File: src/rtl/div_pkg.sv
// Shared definitions for the sequential divider: FSM states, default width,
// counter width and the most-negative operand value.
package div_pkg;

  localparam int unsigned DIV_WIDTH = 32;
  localparam int unsigned DIV_CNT_W = $clog2(DIV_WIDTH);
  localparam logic [DIV_WIDTH-1:0] DIV_INT_MIN = {1'b1, {(DIV_WIDTH-1){1'b0}}};

  typedef enum logic [1:0] {
    ST_IDLE,
    ST_BUSY,
    ST_FIX,
    ST_DONE
  } div_state_e;

endpackage

File: src/rtl/div_32_seq_if.sv
// Start/operand/result bundle for div_32_seq. data_remainder exists only when
// DIV_REMAINDER_OUT_EN is defined.
interface div_32_seq_if
  import div_pkg::*;
#(
  parameter int unsigned WIDTH = DIV_WIDTH
);

  logic             ctrl_div;
  logic [WIDTH-1:0] data_operandA;
  logic [WIDTH-1:0] data_operandB;
  logic [WIDTH-1:0] data_result;
  logic             data_exception;
  logic             data_resultRDY;
`ifdef DIV_REMAINDER_OUT_EN
  logic [WIDTH-1:0] data_remainder;

  modport master (
    output ctrl_div, data_operandA, data_operandB,
    input  data_result, data_exception, data_resultRDY, data_remainder
  );

  modport slave (
    input  ctrl_div, data_operandA, data_operandB,
    output data_result, data_exception, data_resultRDY, data_remainder
  );
`else
  modport master (
    output ctrl_div, data_operandA, data_operandB,
    input  data_result, data_exception, data_resultRDY
  );

  modport slave (
    input  ctrl_div, data_operandA, data_operandB,
    output data_result, data_exception, data_resultRDY
  );
`endif

endinterface

File: src/rtl/div_step.sv
// One restoring-division iteration: shift in the next dividend bit and
// conditionally subtract the divisor using a WIDTH+1 bit subtract.
module div_step
  import div_pkg::*;
#(
  parameter int unsigned WIDTH = DIV_WIDTH
) (
  input  logic [WIDTH-1:0] rem_i,
  input  logic             dvd_bit_i,
  input  logic [WIDTH-1:0] dsr_i,
  output logic [WIDTH-1:0] rem_o,
  output logic             q_o
);

  logic [WIDTH-1:0] shifted;
  logic [WIDTH:0]   diff;

  always_comb begin
    shifted = {rem_i[WIDTH-2:0], dvd_bit_i};
    diff    = {1'b0, shifted} - {1'b0, dsr_i};
    // A set MSB shifted out of rem means the true partial remainder exceeds 2^WIDTH.
    q_o     = rem_i[WIDTH-1] | ~diff[WIDTH];
    rem_o   = q_o ? diff[WIDTH-1:0] : shifted;
  end

endmodule

File: src/rtl/div_32_seq.sv
// Iterative restoring divider, one quotient bit per clock, signed or unsigned.
// Define DIV_REMAINDER_OUT_EN to expose the registered remainder.
module div_32_seq
  import div_pkg::*;
#(
  parameter int unsigned WIDTH  = DIV_WIDTH,
  parameter bit          SIGNED = 1'b1
) (
  input  logic       clock,
  input  logic       reset,
  div_32_seq_if.slave bus
);

  localparam int unsigned      CNT_W   = $clog2(WIDTH);
  localparam logic [CNT_W-1:0] LAST    = CNT_W'(WIDTH - 1);
  localparam logic [CNT_W-1:0] CNT_ONE = CNT_W'(1);
  localparam logic [WIDTH-1:0] ONE     = WIDTH'(1);
  localparam logic [WIDTH-1:0] INT_MIN = {1'b1, {(WIDTH-1){1'b0}}};

  div_state_e       state_q, state_d;
  logic [CNT_W-1:0] count_q, count_d;
  logic [WIDTH-1:0] dvd_q, dvd_d;
  logic [WIDTH-1:0] rem_q, rem_d;
  logic [WIDTH-1:0] dsr_q, dsr_d;
  logic [WIDTH-1:0] result_q, result_d;
  logic             sign_a_q, sign_a_d, sign_b_q, sign_b_d;
  logic             exc_q, exc_d, rdy_q, rdy_d;
`ifdef DIV_REMAINDER_OUT_EN
  logic [WIDTH-1:0] rem_out_q, rem_out_d;
`endif

  logic [WIDTH-1:0] abs_a, abs_b, step_rem;
  logic             neg_a, neg_b, step_q;

  div_step #(.WIDTH(WIDTH)) u_step (
    .rem_i     (rem_q),
    .dvd_bit_i (dvd_q[WIDTH-1]),
    .dsr_i     (dsr_q),
    .rem_o     (step_rem),
    .q_o       (step_q)
  );

  always_comb begin
    state_d  = state_q;
    count_d  = count_q;
    dvd_d    = dvd_q;
    rem_d    = rem_q;
    dsr_d    = dsr_q;
    result_d = result_q;
    sign_a_d = sign_a_q;
    sign_b_d = sign_b_q;
    exc_d    = exc_q;
    rdy_d    = 1'b0;
`ifdef DIV_REMAINDER_OUT_EN
    rem_out_d = rem_out_q;
`endif
    neg_a = SIGNED && bus.data_operandA[WIDTH-1];
    neg_b = SIGNED && bus.data_operandB[WIDTH-1];
    abs_a = neg_a ? ~bus.data_operandA + ONE : bus.data_operandA;
    abs_b = neg_b ? ~bus.data_operandB + ONE : bus.data_operandB;

    // A start in any state wins: it aborts whatever was in flight.
    if (bus.ctrl_div) begin
      if (bus.data_operandB == '0) begin
        result_d = '0;
        exc_d    = 1'b1;
        rdy_d    = 1'b1;
        state_d  = ST_DONE;
`ifdef DIV_REMAINDER_OUT_EN
        rem_out_d = bus.data_operandA;
`endif
      end else if (SIGNED && bus.data_operandA == INT_MIN && bus.data_operandB == '1) begin
        result_d = INT_MIN;
        exc_d    = 1'b1;
        rdy_d    = 1'b1;
        state_d  = ST_DONE;
`ifdef DIV_REMAINDER_OUT_EN
        rem_out_d = '0;
`endif
      end else begin
        dvd_d    = abs_a;
        dsr_d    = abs_b;
        rem_d    = '0;
        sign_a_d = neg_a;
        sign_b_d = neg_b;
        count_d  = '0;
        state_d  = ST_BUSY;
      end
    end else begin
      case (state_q)
        ST_BUSY: begin
          rem_d   = step_rem;
          dvd_d   = {dvd_q[WIDTH-2:0], step_q};
          count_d = count_q + CNT_ONE;
          if (count_q == LAST) state_d = ST_FIX;
        end
        ST_FIX: begin
          result_d = (sign_a_q ^ sign_b_q) ? ~dvd_q + ONE : dvd_q;
          exc_d    = 1'b0;
          rdy_d    = 1'b1;
          state_d  = ST_DONE;
`ifdef DIV_REMAINDER_OUT_EN
          rem_out_d = sign_a_q ? ~rem_q + ONE : rem_q;
`endif
        end
        ST_DONE: state_d = ST_IDLE;
        default: state_d = state_q;
      endcase
    end
  end

  always_ff @(posedge clock or posedge reset) begin
    if (reset) begin
      state_q  <= ST_IDLE;
      count_q  <= '0;
      dvd_q    <= '0;
      rem_q    <= '0;
      dsr_q    <= '0;
      result_q <= '0;
      sign_a_q <= 1'b0;
      sign_b_q <= 1'b0;
      exc_q    <= 1'b0;
      rdy_q    <= 1'b0;
`ifdef DIV_REMAINDER_OUT_EN
      rem_out_q <= '0;
`endif
    end else begin
      state_q  <= state_d;
      count_q  <= count_d;
      dvd_q    <= dvd_d;
      rem_q    <= rem_d;
      dsr_q    <= dsr_d;
      result_q <= result_d;
      sign_a_q <= sign_a_d;
      sign_b_q <= sign_b_d;
      exc_q    <= exc_d;
      rdy_q    <= rdy_d;
`ifdef DIV_REMAINDER_OUT_EN
      rem_out_q <= rem_out_d;
`endif
    end
  end

  assign bus.data_result    = result_q;
  assign bus.data_exception = exc_q;
  assign bus.data_resultRDY = rdy_q;
`ifdef DIV_REMAINDER_OUT_EN
  assign bus.data_remainder = rem_out_q;
`endif

endmodule

File: src/flat_wrapper.sv
// flat-port wrapper written by rule: the top's interface ports become plain ports
module div_32_seq_flat import div_pkg::*;
#(
  parameter int unsigned WIDTH  = DIV_WIDTH,
  parameter bit          SIGNED = 1'b1
)
  (clock, reset, bus_ctrl_div, bus_data_operandA, bus_data_operandB, bus_data_result, bus_data_exception, bus_data_resultRDY);
  div_32_seq_if #(.WIDTH(WIDTH)) bus_i ();
  input  logic clock;
  input  logic reset;
  input wire logic [$bits(bus_i.ctrl_div)-1:0] bus_ctrl_div;
  input wire logic [$bits(bus_i.data_operandA)-1:0] bus_data_operandA;
  input wire logic [$bits(bus_i.data_operandB)-1:0] bus_data_operandB;
  output wire logic [$bits(bus_i.data_result)-1:0] bus_data_result;
  output wire logic [$bits(bus_i.data_exception)-1:0] bus_data_exception;
  output wire logic [$bits(bus_i.data_resultRDY)-1:0] bus_data_resultRDY;
  assign bus_i.ctrl_div = bus_ctrl_div;
  assign bus_i.data_operandA = bus_data_operandA;
  assign bus_i.data_operandB = bus_data_operandB;
  assign bus_data_result = bus_i.data_result;
  assign bus_data_exception = bus_i.data_exception;
  assign bus_data_resultRDY = bus_i.data_resultRDY;
  div_32_seq #(.WIDTH(WIDTH), .SIGNED(SIGNED)) u_core (.clock(clock), .reset(reset), .bus(bus_i));
endmodule
File: config.mk
export PLATFORM = asap7
export DESIGN_NAME = div_32_seq_flat
export DESIGN_NICKNAME = d
export VERILOG_FILES = /design/src/rtl/div_pkg.sv /design/src/rtl/div_32_seq_if.sv /design/src/rtl/div_step.sv /design/src/rtl/div_32_seq.sv /design/src/flat_wrapper.sv
export SDC_FILE = /design/constraint.sdc
export NUM_CORES = 1
export LEC_CHECK = 0
export BUFFER_PORTS_ARGS = -buffer_cell BUFx2_ASAP7_75t_R
export CAP_MARGIN = 20
export CORE_MARGIN = 1.5
export CORE_UTILIZATION = 35
export CORNER = WC
export CTS_CLUSTER_SIZE = 16
export DETAILED_ROUTE_END_ITERATION = 10
export GPL_TIMING_DRIVEN = 0
export PLACE_DENSITY = 0.64
export SYNTH_ARGS = -nofsm -noshare
export SYNTH_HDL_FRONTEND = slang
export SYNTH_SLANG_ARGS = --single-unit
File: constraint.sdc
# times in ps, capacitances in fF
create_clock -name clock -period 800 [get_ports clock]
set_clock_uncertainty 15 [all_clocks]
set_input_delay 120 -clock clock [delete_from_list [all_inputs] [get_ports clock]]
set_output_delay 120 -clock clock [all_outputs]
set_load 3 [all_outputs]
# Yosys cells after proc, flatten, opt, wreduce, memory -nomap -nowiden
# Index checks and enable logic that the tools add are counted.
# W data, S select, Z words.
[classes]
shifts = 0
bitwise = 8
n_addsub = 5
n_reduce_logical = 9
div_mod_pow = 0
order_cmp = 0
muxes = 33
n_mul = 0
n_eq_ne = 10
[ops]
columns = ["operator", "count"]
rows = [
  ["$mux W32", 16],
  ["$add A32 B1 Y32 const B", 3],
  ["$not A32 Y32", 3],
  ["$eq A32 B32 Y1 const B", 2],
  ["$sub A32 B32 Y33", 1],
  ["$logic_not A32 Y1", 1],
  ["$mux W5", 4],
  ["$mux W1", 8],
  ["$mux W2", 4],
  ["$pmux W2 S3", 1],
  ["$reduce_and A3 Y1", 2],
  ["$add A5 B1 Y5 const B", 1],
  ["$eq A5 B5 Y1 const B", 1],
  ["$eq A2 B2 Y1 const B", 2],
  ["$ne A2 B2 Y1 const B", 2],
  ["$reduce_and A2 Y1", 2],
  ["$reduce_bool A2 Y1", 2],
  ["$reduce_bool A4 Y1", 1],
  ["$ne A3 B1 Y1 const B", 1],
  ["$ne A3 B2 Y1 const B", 1],
  ["$not A1 Y1", 3],
  ["$eq A2 B1 Y1 const B", 1],
  ["$logic_and A1 B1 Y1", 1],
  ["$or A1 B1 Y1", 1],
  ["$xor A1 B1 Y1", 1],
]
[totals]
ram_bits = 0
mem_count = 0
inputBits = 67
ff_bits = 139
romBits = 0
latch_bits = 0
wordCells = 75

# Longest topological paths before layout
[logic_depth]
depth_word = 6
depth_mapped = 13

# Cells and area by module
# Synthesis repeated with hierarchy kept, for this count alone.
[unflattened]
cells_unflattened = 1442
hier_area_um2 = 181.404
[modules_own_cells]
columns = ["mod", "instances", "cells_per_inst", "seq_area_each_um2", "area_per_inst_um2"]
rows = [
  ["div_32_seq", 1, 1037, 52.692, 137.329],
  ["div_step", 1, 405, 0.000, 44.075],
]

# Worst setup path after synthesis
# OpenSTA, ideal clock, no wires.
[synth_path]
path_type = "input-to-reg"
from = "in bus_data_operandB[4]"
to = "reg u_core.dsr_q[28]"
setup_time_ps = 34.1
arrival_ps = 692.5
required_time_ps = 750.9
path_slack_ps = 58.3
path_buffers = 1
path_stages = 10
path_cell_list = "OR5x1 -> OR4x1 -> OR5x1 -> BUFx3 -> OR4x1 -> OR3x1 -> OR3x1 -> AND2x2 -> XOR2x2 -> OA21x2"
[synth_via]
elab_chain_cells = 4
[synth_lines]
columns = ["element", "line_no", "source"]
rows = [
  ["from (decl)", "flat_wrapper.sv:13", "input wire logic [$bits(bus_i.data_operandB)-1:0] bus_data_operandB;"],
  ["parallel branches: the longest is 4 deep, another holds $add A32 B1 Y32", "-", ""],
  ["to (signal assigned)", "div_32_seq.sv:132", "dsr_q <= dsr_d;"],
  ["to (decl)", "div_32_seq.sv:24", "logic [WIDTH-1:0] dsr_q, dsr_d;"],
]
# Several ways; the timed one is not identified.
# A chain may end at the register's enable or synchronous reset.

# Worst setup path in the final report
[layout_path]
from = "reg u_core.dsr_q[0]"
to = "reg u_core.rem_q[30]"
[layout_via]
elab_chain_cells = 6
[layout_lines]
columns = ["element", "line_no", "source"]
rows = [
  ["$sub A32 B32 Y33 *", "div_step.sv:20", "diff = {1'b0, shifted} - {1'b0, dsr_i};"],
  ["$not A1 Y1", "div_step.sv:22", "q_o = rem_i[WIDTH-1] | ~diff[WIDTH];"],
  ["$or A1 B1 Y1", "div_step.sv:22", ""],
  ["$mux W32 *", "div_step.sv:23", "rem_o = q_o ? diff[WIDTH-1:0] : shifted;"],
  ["$mux W32 *", "div_32_seq.sv:90", "case (state_q)"],
  ["$mux W32 *", "div_32_seq.sv:63", "if (bus.ctrl_div) begin"],
  ["to (signal assigned)", "div_32_seq.sv:131", "rem_q <= rem_d;"],
  ["to (decl)", "div_32_seq.sv:23", "logic [WIDTH-1:0] rem_q, rem_d;"],
]
# Every way passes the cells marked *; elsewhere a longest branch is shown, timed or not. The select of a mux whose other input is x is not followed.

==> flow_summary.ini <==
[placement]
gp_congestion = 0.5767
dpl.cell_count = 1660
dpl-instance-area_um2 = 184.0
place.port_buffers = 99
place_hpwl_um = 3252

[routing]
aggregate_routed_wire_length_um = 4078
drt_iter0_drc = 363
drc_violations_left = 0
num_vias = 12920
drt_pass1_iterations = 4
ant_nets = 0
vias_per_cell = 7.638
avgRoutedWirePerCell_um = 2.410

[global_route]
grt_start_max_net_pins = 40
grt_pass1_vias = 11440
total_track_usage_pct = 7.866
grt_pass1_wl_um = 6180
gr-total-overflow = 0

[critical_path]
critical_path_required_ps = 862
r2r-start = u_core.dsr_q[0]
critPathSlowestCell = DFFASRHQNx1_ASAP7_75t_R
worstReg2RegEnd = u_core.rem_q[30]
critical_path.n_buffers_inverters = 3
timing.critical_path.mode_cell = BUFx2_ASAP7_75t_R
cp-end-kind = register
critical_path.cell_chain = INVx1, AND2x2, FAx1, MAJx2, OA211x2, OR2x2, AO211x2, AO21x1, BUFx2, BUFx2, OR4x1, OA21x2, OAI21x1
timing.reg2reg.setup_slack_ps = 21
delay_of_the_slowest_cell_on_the_worst_path_ps = 109
criticalPathCategory = reg -> reg
timing.reg2reg.worst_path_depth = 13
path_delay_family = compound AO/OA/AOI/OAI gates
worst-endpoint-arrival_ps = 841
crit_path_max_fanout = 10
cp-start-kind = register

[clock_network]
clock_tree.buffer_depth = 2
cts_sinks = 139
skew_pair_late_insertion_delay_ps = 117
clk_root_buffer_cell = BUFx8_ASAP7_75t_R
cts_repair_resize_count = 0
cts_inserted_buffers = 17
postCtsSetupRepairBufs = 0
cts_hold_buf = 0
maximum_level_of_the_cts_h_tree = 4
tritoncts_clock_tree = done
worst_setup_hold_path_clk_slew_ps = 21

[finish]
combined_flip_flop_and_latch_cell_area_um2 = 52.69
final_cell_count_no_fill = 1692
multi_input_comb_area_um2 = 101.1
areaGrowthSynthToFinish_pct = 15.88
antenna_cells = 0
layout.cell_area.non_filler_um2 = 191.3
share_of_cells_above_drive_strength_1_pct = 39.95
nFillCells = 2357
layout_nets = 1587

[floorplan]
num_io_pins = 101
die-width_um = 24.72
start_util_pct = 35.21
core_um2 = 468.9
core.rowCount = 80
chipHeight_um = 24.72
design.die.area_um2 = 611.1

[sta]
timing.final.crit_period_ps = 778.6
max_slew_margin_pct = 51.74
setup_violations_final = 0
fin_hold_ws_ps = 13.94
unrepaired_setup_endpoints_after_global_routing = no
fmax_mhz = 1284
worstMarginPinSlew_ps = 154.4
maxSlewViolCount = 0
final.period_utilization_pct = 97.33
final_hold_violation_count = 0

[synthesis]
synthTopCellsByCount = DFFASRHQNx1_ASAP7_75t_R (139), AO21x1_ASAP7_75t_R (130), INVx1_ASAP7_75t_R (123)
postSynthAreaPerCell_um2 = 0.1310
yosys.area.top_type = DFFASRHQNx1_ASAP7_75t_R
synth.distinct_cells = 38
synth_ff_type = DFFASRHQNx1_ASAP7_75t_R
synthMostInstantiatedCell = DFFASRHQNx1_ASAP7_75t_R
netlist_instances = 1260
synth.top_cell.area_share_pct = 31.91
sequential_cell_area_fraction_in_the_yosys_report_pct = 31.91
syn-cell-area_um2 = 165.1
flip_flop_and_latch_count_after_synthesis = 139
synth.area.top_cells = DFFASRHQNx1_ASAP7_75t_R (32%), XNOR2x2_ASAP7_75t_R (8.6%), AO21x1_ASAP7_75t_R (6.9%), OA21x2_ASAP7_75t_R (4.6%), OA211x2_ASAP7_75t_R (4.5%)
yosysWarningCount = 1
async_flop_share_pct = 100.0

[power_and_ir_drop]
cellPowerDensity_mw_per_mm2 = 4116
power.total_mw = 0.7876
worst_ir_drop_vdd_mv = 2.599
standby_leakage_power_nw = 1992

[worst_hold_path]
class_of_the_worst_hold_path = in -> async

[run_status]
status = complete, no violations

[job]
max_cap_violations = 0
metrics by stage:
stage	utilization [%]	worst slack, ps	TNS (ps)
4_1_cts	40.81	29.09	0
3_5_place_dp	39.25	-51.94	-1747
2_1_floorplan	-	2.451	0
5_1_grt	40.81	9.220	0
6_report	40.81	21.40	0
3_3_place_gp	39.04	-223.6	-30066
flip-flops by register name, indices dropped and copies added (netlist names):
| name | count |
|---|---|
| u_core.count_q | 5 |
| u_core.bus.data_resultRDY | 1 |
| u_core.bus.data_result | 32 |
| u_core.dsr_q | 32 |
| u_core.rem_q | 32 |
| u_core.bus.data_exception | 1 |
| u_core.sign_a_q | 1 |
| u_core.state_q | 2 |
| u_core.dvd_q | 32 |
| u_core.sign_b_q | 1 |
cells in the final DEF, fill, tap and decap left out, types with 3 or more instances in the layout:
cell type / synthesis / layout
INVx1_ASAP7_75t_R: 123 / 122
OR5x1_ASAP7_75t_R: 9 / 9
AO221x1_ASAP7_75t_R: 15 / 15
NAND3x1_ASAP7_75t_R: 8 / 8
OR3x1_ASAP7_75t_R: 50 / 50
AO32x1_ASAP7_75t_R: 17 / 17
AND4x1_ASAP7_75t_R: 28 / 28
AO22x1_ASAP7_75t_R: 9 / 9
NAND2x1_ASAP7_75t_R: 73 / 73
INVx4_ASAP7_75t_R: 0 / 4
BUFx3_ASAP7_75t_R: 6 / 6
BUFx16f_ASAP7_75t_R: 0 / 19
AND3x1_ASAP7_75t_R: 59 / 59
BUFx2_ASAP7_75t_R: 74 / 173
XNOR2x2_ASAP7_75t_R: 89 / 89
OA211x2_ASAP7_75t_R: 63 / 63
AND2x2_ASAP7_75t_R: 73 / 73
AOI21x1_ASAP7_75t_R: 28 / 28
INVx3_ASAP7_75t_R: 0 / 5
OA21x2_ASAP7_75t_R: 75 / 75
TIEHIx1_ASAP7_75t_R: 1 / 139
AO31x2_ASAP7_75t_R: 3 / 3
NOR3x1_ASAP7_75t_R: 3 / 3
OAI22x1_ASAP7_75t_R: 12 / 12
XOR2x2_ASAP7_75t_R: 39 / 39
OAI21x1_ASAP7_75t_R: 35 / 35
OR2x2_ASAP7_75t_R: 33 / 33
OR4x1_ASAP7_75t_R: 23 / 23
AND5x1_ASAP7_75t_R: 9 / 9
MAJx2_ASAP7_75t_R: 16 / 16
DFFASRHQNx1_ASAP7_75t_R: 139 / 139
NOR2x1_ASAP7_75t_R: 7 / 7
AO21x1_ASAP7_75t_R: 130 / 130
report_power, final:
group / switching (mW) / internal (mW)
logic: 0.182 / 0.184
clock network: 0.0836 / 0.123
registers: 0.0368 / 0.176
total: 0.303 / 0.483
layer usage:
layer  wire, um  GRT usage [%]
M7            6         0.1003
M6            3        0.02974
M5          145          2.068
M4          381          2.015
M3         1914          15.37
M2         1627          18.92
kinds of logic after synthesis:
logic type | after synthesis | synth area share (%)
other cells | 1 | 0.02649
compound gates | 397 | 26.27
buf+inv | 203 | 6.843
simple gates | 375 | 21.12
xor+xnor | 128 | 12.43
flops | 139 | 31.91
fa+ha+maj | 17 | 1.395
how the worst max path moves through the flow:
stage	start	endpoint	slack (ps)	cells past startpoint
2_1_floorplan	reset	u_core.bus.data_exception	2	1
3_3_place_gp	reset	u_core.dsr_q[5]	-224	2
3_5_place_dp	bus_data_operandB[3]	u_core.rem_q[1]	-52	13
4_1_cts	u_core.dsr_q[0]	u_core.rem_q[30]	29	13
5_1_grt	u_core.dsr_q[0]	u_core.rem_q[30]	9	13
6_report	u_core.dsr_q[0]	u_core.rem_q[30]	21	13
cell type report:
cell class	count	area share (%)
clock inverters	14	0.9449
well taps	160	2.438
inverters	123	2.835
clock buffers	18	2.865
tie cells	139	3.178
repair buffers	102	4.275
multi-input cells	917	52.83
flip-flops and latches	139	27.54
plain buffers	80	3.094
Note: power is estimated with default switching activity, not from simulation.
